File: src/rtl/vaddr_adder_arbiter.sv
// vaddr_adder_arbiter: shares one vaddr adder between LB and SB.
// Round-robin grant, sticky while stalled, results steered by is_store.
package lsu_pkg;
  typedef logic [3:0] except_code_t;
endpackage

module vaddr_adder_arbiter
  import lsu_pkg::*;
#(
  parameter int XLEN          = 32,
  parameter int LB_IDX_LEN    = 3,
  parameter int SB_IDX_LEN    = 3,
  parameter int LDST_TYPE_LEN = 3,
  parameter int IDX_LEN       = (LB_IDX_LEN > SB_IDX_LEN) ?
                                LB_IDX_LEN : SB_IDX_LEN
) (
  input  logic                     clk_i,
  input  logic                     rst_n_i,
  input  logic                     flush_i,
  input  logic                     lb_valid_i,
  output logic                     lb_ready_o,
  input  logic [XLEN-1:0]          lb_rs1_value_i,
  input  logic [XLEN-1:0]          lb_imm_value_i,
  input  logic [LB_IDX_LEN-1:0]    lb_idx_i,
  input  logic [LDST_TYPE_LEN-1:0] lb_ldst_type_i,
  input  logic                     sb_valid_i,
  output logic                     sb_ready_o,
  input  logic [XLEN-1:0]          sb_rs1_value_i,
  input  logic [XLEN-1:0]          sb_imm_value_i,
  input  logic [SB_IDX_LEN-1:0]    sb_idx_i,
  input  logic [LDST_TYPE_LEN-1:0] sb_ldst_type_i,
  output logic                     adder_valid_o,
  input  logic                     adder_ready_i,
  output logic                     adder_is_store_o,
  output logic [XLEN-1:0]          adder_rs1_o,
  output logic [XLEN-1:0]          adder_imm_o,
  output logic [IDX_LEN-1:0]       adder_idx_o,
  output logic [LDST_TYPE_LEN-1:0] adder_ldst_type_o,
  input  logic                     adder_res_valid_i,
  output logic                     adder_res_ready_o,
  input  logic                     adder_is_store_i,
  input  logic [XLEN-1:0]          adder_vaddr_i,
  input  logic [IDX_LEN-1:0]       adder_idx_i,
  input  except_code_t             adder_except_i,
  output logic                     lb_res_valid_o,
  output logic                     sb_res_valid_o,
  input  logic                     lb_res_ready_i,
  input  logic                     sb_res_ready_i,
  output logic [XLEN-1:0]          res_vaddr_o,
  output logic [IDX_LEN-1:0]       res_idx_o,
  output except_code_t             res_except_o
);

  typedef enum logic [1:0] {
    IDLE,
    HOLD_LB,
    HOLD_SB
  } state_e;

  state_e state_q, state_d;
  logic   prio_q, prio_d;
  logic   gnt_lb, gnt_sb;
  logic   go, xfer, rsel;

  // Pick requester: sticky in HOLD_x, else single valid or prio on tie.
  always_comb begin
    gnt_lb = 1'b0;
    gnt_sb = 1'b0;
    unique case (state_q)
      HOLD_LB: gnt_lb = lb_valid_i;
      HOLD_SB: gnt_sb = sb_valid_i;
      default: begin
        if (lb_valid_i && sb_valid_i) begin
          gnt_sb = prio_q;
          gnt_lb = !prio_q;
        end else begin
          gnt_lb = lb_valid_i;
          gnt_sb = sb_valid_i;
        end
      end
    endcase
  end

  // Handshake outputs and operand mux; quiet while reset or flush.
  always_comb begin
    go                = rst_n_i & ~flush_i;
    adder_valid_o     = go & (gnt_lb | gnt_sb);
    adder_is_store_o  = go & gnt_sb;
    xfer              = adder_valid_o & adder_ready_i;
    lb_ready_o        = go & gnt_lb & adder_ready_i;
    sb_ready_o        = go & gnt_sb & adder_ready_i;
    adder_rs1_o       = gnt_sb ? sb_rs1_value_i : lb_rs1_value_i;
    adder_imm_o       = gnt_sb ? sb_imm_value_i : lb_imm_value_i;
    adder_ldst_type_o = gnt_sb ? sb_ldst_type_i : lb_ldst_type_i;
    adder_idx_o       = gnt_sb ? IDX_LEN'(sb_idx_i)
                               : IDX_LEN'(lb_idx_i);
  end

  // Steer adder results back to the issuing buffer.
  always_comb begin
    rsel              = adder_is_store_i ? sb_res_ready_i
                                         : lb_res_ready_i;
    lb_res_valid_o    = go & adder_res_valid_i & ~adder_is_store_i;
    sb_res_valid_o    = go & adder_res_valid_i & adder_is_store_i;
    adder_res_ready_o = rst_n_i & (~adder_res_valid_i | rsel);
    res_vaddr_o       = adder_vaddr_i;
    res_idx_o         = adder_idx_i;
    res_except_o      = adder_except_i;
  end

  // Next state: hold a stalled grant, rotate prio on transfer.
  always_comb begin
    state_d = IDLE;
    prio_d  = prio_q;
    if (!flush_i) begin
      if (xfer) begin
        prio_d = gnt_lb;
      end else if (gnt_lb) begin
        state_d = HOLD_LB;
      end else if (gnt_sb) begin
        state_d = HOLD_SB;
      end
    end
  end

  // State and priority registers.
  always_ff @(posedge clk_i or negedge rst_n_i) begin
    if (!rst_n_i) begin
      state_q <= IDLE;
      prio_q  <= 1'b0;
    end else begin
      state_q <= state_d;
      prio_q  <= prio_d;
    end
  end

endmodule

File: config.mk
export PLATFORM = ihp-sg13g2
export DESIGN_NAME = vaddr_adder_arbiter
export DESIGN_NICKNAME = d
export VERILOG_FILES = /design/src/rtl/vaddr_adder_arbiter.sv
export SDC_FILE = /design/constraint.sdc
export NUM_CORES = 1
export LEC_CHECK = 0
export BUFFER_PORTS_ARGS = -buffer_cell sg13g2_buf_2
export CORE_MARGIN = 20
export CORE_UTILIZATION = 30
export CTS_BUF_LIST = sg13g2_buf_8
export DETAILED_ROUTE_END_ITERATION = 8
export PLACE_DENSITY = 0.95
export SETUP_SLACK_MARGIN = 0.2
export SYNTH_ARGS = -nofsm -noshare
export SYNTH_HDL_FRONTEND = slang
export SYNTH_SLANG_ARGS = --single-unit
export TNS_END_PERCENT = 20
File: constraint.sdc
create_clock -name clk_i -period 1.8 [get_ports clk_i]
set_clock_uncertainty 0.05 [all_clocks]
set_input_delay 0.18 -clock clk_i [delete_from_list [all_inputs] [get_ports clk_i]]
set_output_delay 0.18 -clock clk_i [all_outputs]
set_load 0.01 [all_outputs]
==> results.md, run 1 <==
- Run status: completed
- Power, Total: roughly 1.0 mW
- Worst-skew pair later-pin latency: roughly 120 ps
- Hold WC Path Type: in -> reg
- CTS tree: built
- Tmin final: approximately 1500 ps
- Vias/cell: approximately 5.0
- Synth unique cells: 21
- Initial core utilization: between 30% and 40%
- Fmax achieved: about 660 MHz
- Flops & latches, synth: 3
- CP Class: reg -> out
- Post-synthesis sequential area ratio: between 6 and 7%
- DR iter-0 viols: ~110
- Sequential cell area: ~150 µm²
- Fin. max-slew vios: 0
- WHS Path Cells: 3
- Combinational share of power: 73.3%
- Die area: approximately 17000 µm²
- Final WL: 11700 µm
- Clock Power Share: 14.7%
- Hold Vio Cnt, Final: 0
- Syn Nets: 345
- Longest Clk Path Bufs: 2
- Core Footprint: 7340 µm²
- RSZ-0062 raised after global routing: yes
- Worst Path Required: approximately 1600 ps
- Post-route clock period utilization: between 80 and 90%
- Avg Cell Area, Syn: 15.1 µm²
- Clock slew at reported path FFs: about 20 ps
- Row cnt: 22
- Psw: approximately 0.36 mW
- Die span in x: 129 µm
- Nets@finish: between 500 and 600
- Final setup vio count: 0
- Tapcells: 0
- Vias in the first global route: ~2000
- Placed cells: between 300 and 400
- CP max FO: 8
- Antenna cells: 0
- Gr usage total: roughly 9%
- First-pass iteration count of the detailed router: 4
- Vias: ~1800
- Largest net degree at the start of global routing: 9
- Number of clock sinks: 3
- Worst setup EP type: primary output
- Final cell count without fillers: ~360
- DR DRC count: 0
- Peak supply drop: between 2 and 2.5 mV
- Multi-input logic area: 1570 µm²
- Area grow syn2layout: 69.3%
- Max-cap violations: 0
- Synth warn: 1
- FF-to-FF path depth: 4
- Routed length per instance: approximately 33 µm
- Die H: 129 µm
- Grt ovf: 0
- IO Port Bufs: around 230
- Internal power: 0.688 mW
- P_leak: around 250 nW
- Switching share of power: roughly 34%
- Slew headroom: between 90% and 100%
- Post-DP HPWL: between 10000 and 15000 µm
- Placer Congestion: around 0.67
- Fill cells: 415
- CP Launch Type: register
- Total CTS buffers: 3
- Setup TNS: 0 ps
- Share of post-route cells with drive strength above 1: between 60% and 70%
- Pins over their fanout limit: 0
- First-pass GRT wire length: between 15000 and 20000 µm
- Post-synthesis cell count: between 150 and 200
- Area of the mapped netlist: approximately 2400 µm²
- Pwr Density: 262 nW/µm²
- I/O pin total: just over 300
- CTS H-tree depth: 1
- Worst-Margin Slew: 228 ps
- Final ANT Viol Nets: 0
- Worst EP arrival: between 1000 and 1500 ps
- Initial antenna violation count: 0
- CTS Root Cell: buf_8
- Reg power frac: a little under an eighth
- Hold buffers post-CTS: 0
[final timing paths]
kind / from / slack, ps / endpoint
max reg2reg: prio_q / 970 / state_q[1]
min: lb_valid_i / 210 / state_q[0]
max in group asynchronous: rst_n_i / 1450 / state_q[0]
min reg2reg: prio_q / 320 / prio_q
min in group asynchronous: rst_n_i / 230 / state_q[1]
max: prio_q / 290 / adder_rs1_o[17]
[flip-flops by register name, summed over array words and instances, names as in the netlist]
signal   flops
prio_q       1
state_q      2
[worst max-delay path, cell delays in order (launching register included)]
cell      delay [ps]
dfrbpq_1         230
nand2b_1         110
nand3_1          140
nand2_2           80
buf_2            140
buf_1            180
mux2_1           190
buf_2             90
[routing by layer]
metal	GRT usage [%]	routed length [µm]	vias up
Metal3	15.3	5330	33
Metal1	-	-	912
Metal4	0.0866	118	0
Metal2	21.9	6300	816
Metal5	0	0	-
[logic make-up after synthesis]
group	Yosys count	share of synthesized area, %
mux	70	53.8
simple gates	21	7.92
buf+inv	51	27.4
compound gates	11	4.62
flops	3	6.23
[layout by cell type, fill, tap and decap left out, drive strengths merged]
| cell | Yosys | final |
|---|---|---|
| a21o | 1 | 1 |
| and2 | 1 | 1 |
| nand3 | 3 | 3 |
| nand2b | 3 | 3 |
| nor4 | 1 | 1 |
| nor2b | 2 | 2 |
| nor2 | 4 | 4 |
| o21ai | 3 | 3 |
| inv | 4 | 5 |
| and3 | 1 | 1 |
| nand4 | 1 | 1 |
| mux2 | 70 | 70 |
| a21oi | 6 | 6 |
| nand2 | 4 | 4 |
| a221oi | 1 | 1 |
| nor3 | 1 | 1 |
| buf | 47 | 245 |
| dfrbpq | 3 | 3 |
[power by group through the flow]
stage	combinational [mW]	clock [mW]	sequential, mW
floorplan	0.571	0	0.122
global placement	0.741	0	0.123
detailed placement	0.760	0	0.126
CTS	0.766	0.155	0.124
global route	0.817	0.161	0.126
finish	0.766	0.154	0.125
[area by class of cell]
cell class	count	share of cell area, %
repair buffers	242	54.7
multi-input cells	102	39.2
flip-flops and latches	3	3.68
clock buffers	3	1.77
inverters	4	0.545
clock inverters	1	0.136
[synth_stat cells]
| master | n | area [µm²] |
|---|---|---|
| mux2_1 | 70 | 1270 |
| buf_1 | 39 | 283 |
| buf_16 | 7 | 318 |
| a21oi_1 | 6 | 54.4 |
| inv_1 | 4 | 21.8 |
| nor2_1 | 4 | 29.0 |
| dfrbpq_1 | 3 | 147 |
| nand2_1 | 3 | 21.8 |
| nand2b_1 | 3 | 27.2 |
| nand3_1 | 3 | 27.2 |
| o21ai_1 | 3 | 27.2 |
| nor2b_1 | 2 | 18.1 |
| a21o_1 | 1 | 12.7 |
| a221oi_1 | 1 | 14.5 |
| and2_1 | 1 | 9.07 |
| and3_1 | 1 | 12.7 |
| buf_8 | 1 | 23.6 |
| nand2_2 | 1 | 10.9 |
| nand4_1 | 1 | 10.9 |
| nor3_1 | 1 | 9.07 |
| nor4_1 | 1 | 10.9 |
[repair_timing]
item | in CTS | in global routing
setup buffers | 0 | 2
endpoints found under the setup margin | 28 | 45
pin swaps | 0 | 0
gates resized for setup | 3 | 4
[stage by stage]
step | hold WS [ps] | cell area [µm²] | utilization [%] | setup WS, ps
after floorplan | 220 | 2360 | - | 693
after global placement | 286 | 3890 | 52.9 | 342
after detailed placement | 310 | 3890 | 52.9 | 248
after CTS | 207 | 3970 | 54.0 | 188
after global routing | 228 | 3990 | 54.4 | 183
final | 211 | 3990 | 54.4 | 291
Note: power is estimated with default switching activity, not from simulation.
==> run 2: changes to the inputs <==
Settings changed: ABC_AREA set to 1, CORE_UTILIZATION 30 to 28.
Clock period 1.8 ns to 1.5 ns, I/O delays scaled along.
==> results.md, run 2 <==
- Synth area leaders: mux2_1 55%, buf_16 14%, buf_1 12%, dfrbpq_1 6.4%, inv_1 2.4%
- Post-synthesis sequential area ratio: 6.41%
- Flops & latches, synth: 3
- I/O pin total: slightly above 300
- Number of clock sinks: 3
- Area grow syn2layout: 78.1%
- CP max stage delay: between 150 and 200 ps
- Share of post-route cells with drive strength above 1: a little over two thirds
- Grt ovf: 0
- Worst-skew pair later-pin latency: about 120 ps
- Vias/cell: 4.83
- Clock slew at reported path FFs: 20 ps
- Area of the mapped netlist: between 2000 and 2500 µm²
- Delay-heaviest family, CP: buffers and inverters
- Hold Vio Cnt, Final: 0
- Reg power frac: about an eighth
- Placer Congestion: between 0.6 and 0.7
- First-pass GRT wire length: approximately 16000 µm
- Psw: between 0.3 and 0.4 mW
- RSZ-0062 raised after global routing: yes
- Most frequent cells in the layout: 229 x buf_2, 70 x mux2_1, 11 x inv_1
- Run status: completed
- Setup WS post-layout: between 200 and 250 ps
- Die area: roughly 17000 µm²
- Worst Path Required: between 1000 and 1500 ps
- Cells along the critical path: inv_1 -> a21oi_2 -> nand2_2 -> nand2_2 -> buf_8 -> buf_4 -> mux2_1 -> buf_2
- CTS H-tree depth: 1
- Switching share of power: about 30%
- Final ANT Viol Nets: 0
- Slew headroom: between 90 and 100%
- Util after Layout: a little over half
- Vias in the first global route: between 1500 and 2000
- CP Class: reg -> out
- Initial core utilization: 29.2%
- FF-to-FF path depth: 7
- Pwr Density: approximately 250 nW/µm²
- Row cnt: 23
- IO Port Bufs: 226
- CP Launch Type: register
- Peak supply drop: around 1.8 mV
- Initial antenna violation count: 0
- Core Footprint: ~7800 µm²
- Max-cap violations: 0
- Pins over their fanout limit: 0
- Die span in x: approximately 130 µm
- Routed length per instance: ~33 µm
- Routed length on Metal3: around 5500 µm
- Largest net degree at the start of global routing: 9
- Post-DP HPWL: between 10000 and 15000 µm
- Most common cell on crit path: nand2_2
- Crit. path cell count: 8
- Biggest regs: state_q: 2 flops, prio_q: 1 flops
- Longest Clk Path Bufs: 2
- Internal power: a little over 0.7 mW
- Synth unique cells: 18
- Post-route clock period utilization: between 80% and 90%
- Antenna cells: 0
- Avg Cell Area, Syn: 15.1 µm²
- Setup TNS: 0 ps
- Slowest CP cell: dfrbpq_1
- Routed length on Metal4: approximately 360 µm
- Place WS: 90.4 ps
- Top cells by count, synth: 70 x mux2_1, 39 x buf_1, 10 x inv_1
- Total CTS buffers: 3
- Final WL: ~12000 µm
- Gr usage total: slightly below 9%
- Vias: around 1700
- Worst EP arrival: roughly 1100 ps
- P_leak: approximately 280 nW
- Synth warn: 1
- Nets@finish: ~540
- Tmin final: between 1000 and 1500 ps
- Largest register by flop count: state_q
- WHS: between 150 and 200 ps
- Final setup vio count: 0
- Power, Total: ~1.0 mW
- Top cell type by total area after synthesis: mux2_1
- Max reg flops: 2
- Hold buffers post-CTS: 0
- CP bufs+invs: 4
- CTS Root Cell: buf_8
- Most common cell in the netlist: mux2_1
- Post-synthesis cell count: ~150
- Worst-Margin Slew: between 150 and 200 ps
- DR DRC count: 0
- DR iter-0 viols: 85
- Top-area cell type share of the netlist area: between 50 and 60%
- Metal2 wire length: between 5000 and 6000 µm
- Combinational share of power: between 60% and 70%
- Die H: between 100 and 150 µm
- CTS tree: built
- Synth Flop Type: dfrbpq_1
- Clock Power Share: around 18%
- Worst setup EP type: primary output
- Syn Nets: around 340
- Fill cells: 452
- Tapcells: 0
- First-pass iteration count of the detailed router: 4
- Fmax achieved: about 780 MHz
- CP max FO: 8
- Fin. max-slew vios: 0
- Most common cell after layout, fill and taps aside: buf_2
- Hold WC Path Type: in -> async
## run 2: per-stage QoR
step,cell area (µm²),cells
finish,4080,354
global route,4080,354
CTS,4000,351
detailed placement,3850,345
global placement,3850,345
floorplan,2290,152
## run 2: cells by family (layout without fill, tap and decap cells)
family	after synthesis	after routing	synth area share [%]
AOI/OAI and AO/OA	5	5	2.22
buffers and inverters	58	260	29.5
DFF	3	3	6.41
muxes	70	70	55.4
and+or+nand+nor	16	16	6.41
## run 2: area by class of cell
type | count | area (µm²) | area share [%]
flip-flops and latches | 3 | 149 | 3.65
clock buffers | 3 | 70.8 | 1.73
multi-input cells | 91 | 1470 | 36.1
repair buffers | 245 | 2320 | 56.9
clock inverters | 1 | 5.44 | 0.133
inverters | 11 | 61.7 | 1.51
## run 2: power groups by stage
stage / Sequential (mW) / Clock (mW) / Combinational, mW
floorplan: 0.128 / 0 / 0.461
global placement: 0.129 / 0 / 0.651
detailed placement: 0.129 / 0 / 0.669
CTS: 0.128 / 0.189 / 0.694
global route: 0.130 / 0.194 / 0.765
finish: 0.129 / 0.187 / 0.721
## run 2: what timing repair did
action / in CTS / in global routing
setup buffers: 2 / 3
gates resized for setup: 11 / 10
pin swaps: 1 / 2
hold endpoints to repair: 0 / 0
endpoints found under the setup margin: 54 / 59
## run 2: worst reg2reg max path, stage by stage, from the launching register on
cell	delay [ps]
dfrbpq_2	190
inv_2	30
nand2_2	30
and2_1	90
nand2_2	130
buf_2	170
nor3_2	140
nor3_1	70
## run 2: path summary, 6_finish.rpt
check,startpoint,end,slack [ps]
setup / recovery,state_q[0],adder_imm_o[22],220
hold / removal,rst_n_i,state_q[0],180
setup reg to reg,state_q[1],state_q[0],480
hold reg to reg,prio_q,prio_q,280
max in group asynchronous,rst_n_i,state_q[1],1200
min in group clk_i,flush_i,state_q[1],180
## run 2: per-layer routing
layer | global-route usage [%] | up-vias | part of all wire [%]
Metal5 | 0 | - | 0
Metal4 | 0.441 | 0 | 3.1
Metal3 | 14.5 | 64 | 48
Metal2 | 20.8 | 758 | 49
Metal1 | - | 888 | -
==> run 3: changes to the inputs <==
Clock period 1.5 ns to 1.2 ns, I/O delays scaled along.
==> results.md, run 3 (synthesis gave the netlist of run 2 again) <==
- Tmin final: ~1200 ps
- Fin. max-slew vios: 0
- Row cnt: 23
- Fill cells: between 400 and 500
- Largest register by flop count: state_q
- Power, Total: roughly 1.4 mW
- Share of post-route cells with drive strength above 1: slightly above 70%
- CP Launch Type: register
- CTS tree: built
- Clock slew at reported path FFs: ~20 ps
- FF-to-FF path depth: 7
- Cells along the critical path: inv_2 -> nand2_2 -> and2_1 -> nand2_2 -> buf_8 -> buf_16 -> mux2_1 -> buf_2
- Failing checks: setup timing
- First-pass GRT wire length: ~16000 µm
- IO Port Bufs: 226
- Critical R2R Capture: state_q[0]
- Multi-input logic area: between 1000 and 1500 µm²
- Die H: roughly 130 µm
- Most common cell after layout, fill and taps aside: buf_2
- Max-cap violations: 0
- Psw: around 0.42 mW
- CP max FO: 7
- Reg power frac: roughly 12%
- Switching share of power: 29.7%
- Hold Vio Cnt, Final: 0
- Slew headroom: 92.9%
- Biggest regs: state_q: 2 flops, prio_q: 1 flops
- Beginning of the critical path: state_q[1]
- Initial antenna violation count: 0
- Vias in the first global route: ~1800
- Worst setup EP type: primary output
- Flop2flop setup slack: between 150 and 200 ps
- RSZ-0062 raised after global routing: yes
- RR Startpoint: state_q[1]
- Total CTS buffers: 3
- Tapcells: 0
- Combinational share of power: between 70% and 80%
- Die span in x: around 130 µm
- Pins over their fanout limit: 0
- Core Footprint: slightly below 8000 µm²
- CP max stage delay: 190 ps
- Max reg flops: 2
- Hold WC Path Type: in -> async
- Final setup vio count: 15
- Clock Power Share: about 17%
- Post-route cell area: approximately 4300 µm²
- Area grow syn2layout: 89.3%
- CTS H-tree depth: 1
- Worst-skew pair later-pin latency: approximately 120 ps
- CTS Root Cell: buf_8
- Slowest CP cell: dfrbpq_2
- Worst EP arrival: 1050 ps
- Fmax achieved: ~800 MHz
- DR iter-0 viols: between 100 and 150
- Run status: finished with violations
- Internal power: 0.992 mW
- First-pass iteration count of the detailed router: 4
- Longest Clk Path Bufs: 2
- Final WL: roughly 12000 µm
- Largest net degree at the start of global routing: 9
- Most common cell on crit path: nand2_2
- Placer Congestion: around 0.66
- Placed Area: approximately 3900 µm²
- Peak supply drop: roughly 1.3 mV
- Gr usage total: between 8 and 9%
- Vias/cell: between 4 and 5
- Final ANT Viol Nets: 0
- Post-DP HPWL: 10800 µm
- Die area: about 17000 µm²
- P_leak: 270 nW
- Nets@finish: ~550
- Number of clock sinks: 3
- DR DRC count: 0
- Antenna cells: 0
- Grt ovf: 0
- Routed length per instance: 33.1 µm
- Sequential cell area: 151 µm²
- Post-route clock period utilization: 101%
- Initial core utilization: roughly 29%
- Most frequent cells in the layout: 229 x buf_2, 70 x mux2_1, 12 x buf_8
- Vias: around 1800
- Setup WS post-layout: -17.7 ps
- CP Class: reg -> out
- I/O pin total: about 310
- Worst-Margin Slew: between 150 and 200 ps
- Pwr Density: ~330 nW/µm²
- Worst Path Required: about 1000 ps
-- run 3: metal layers --
metal | GRT usage, % | wire length, µm
Metal2 | 22.0 | 6050
Metal3 | 14.0 | 5330
Metal4 | 0.441 | 379
Metal5 | 0 | 0
-- run 3: layout make-up --
class	instances	share of cell area, %
Timing Repair Buffer	246	59.4
Multi-Input combinational cell	91	33.9
Sequential cell	3	3.47
Clock buffer	3	1.63
Inverter	11	1.46
Clock inverter	1	0.125
-- run 3: stage by stage --
step	TNS (ps)	util [%]	cells	setup WS [ps]	hold WS (ps)
finish	-102	55.3	355	-17.7	149
global route	-3220	55.3	355	-79.6	146
CTS	-162	54.5	354	-19.4	145
detailed placement	0	49.7	346	23.1	190
global placement	0	49.7	346	85.4	190
floorplan	0	-	152	274	167
-- run 3: what timing repair did --
item | CTS | global route
pin swaps | 2 | 2
setup buffers | 4 | 1
endpoints found under the setup margin | 77 | 77
hold buffers | 0 | 0
gates resized for setup | 26 | 6
-- run 3: worst max-delay path by stage --
stage / end / slack [ps]
3_5_place_dp: adder_imm_o[22] / 20
4_1_cts: adder_rs1_o[17] / -20
2_1_floorplan: adder_imm_o[0] / 270
5_1_grt: adder_imm_o[19] / -80
6_report: adder_imm_o[19] / -20
3_3_place_gp: adder_rs1_o[22] / 90
-- run 3: power groups by stage --
stage / Clock [mW] / Sequential, mW / Combinational (mW)
final: 0.233 / 0.162 / 1.02
after global routing: 0.243 / 0.163 / 1.07
after CTS: 0.235 / 0.162 / 0.992
after floorplan: 0 / 0.160 / 0.576
after detailed placement: 0 / 0.161 / 0.857
after global placement: 0 / 0.161 / 0.833
-- run 3: critical path: cells and delay by family, from the launching register on --
family                 cells  cell delay (ps)
flip-flops                 1              190
buffers and inverters      4              340
AND/OR/NAND/NOR            3              250
multiplexers               1              150
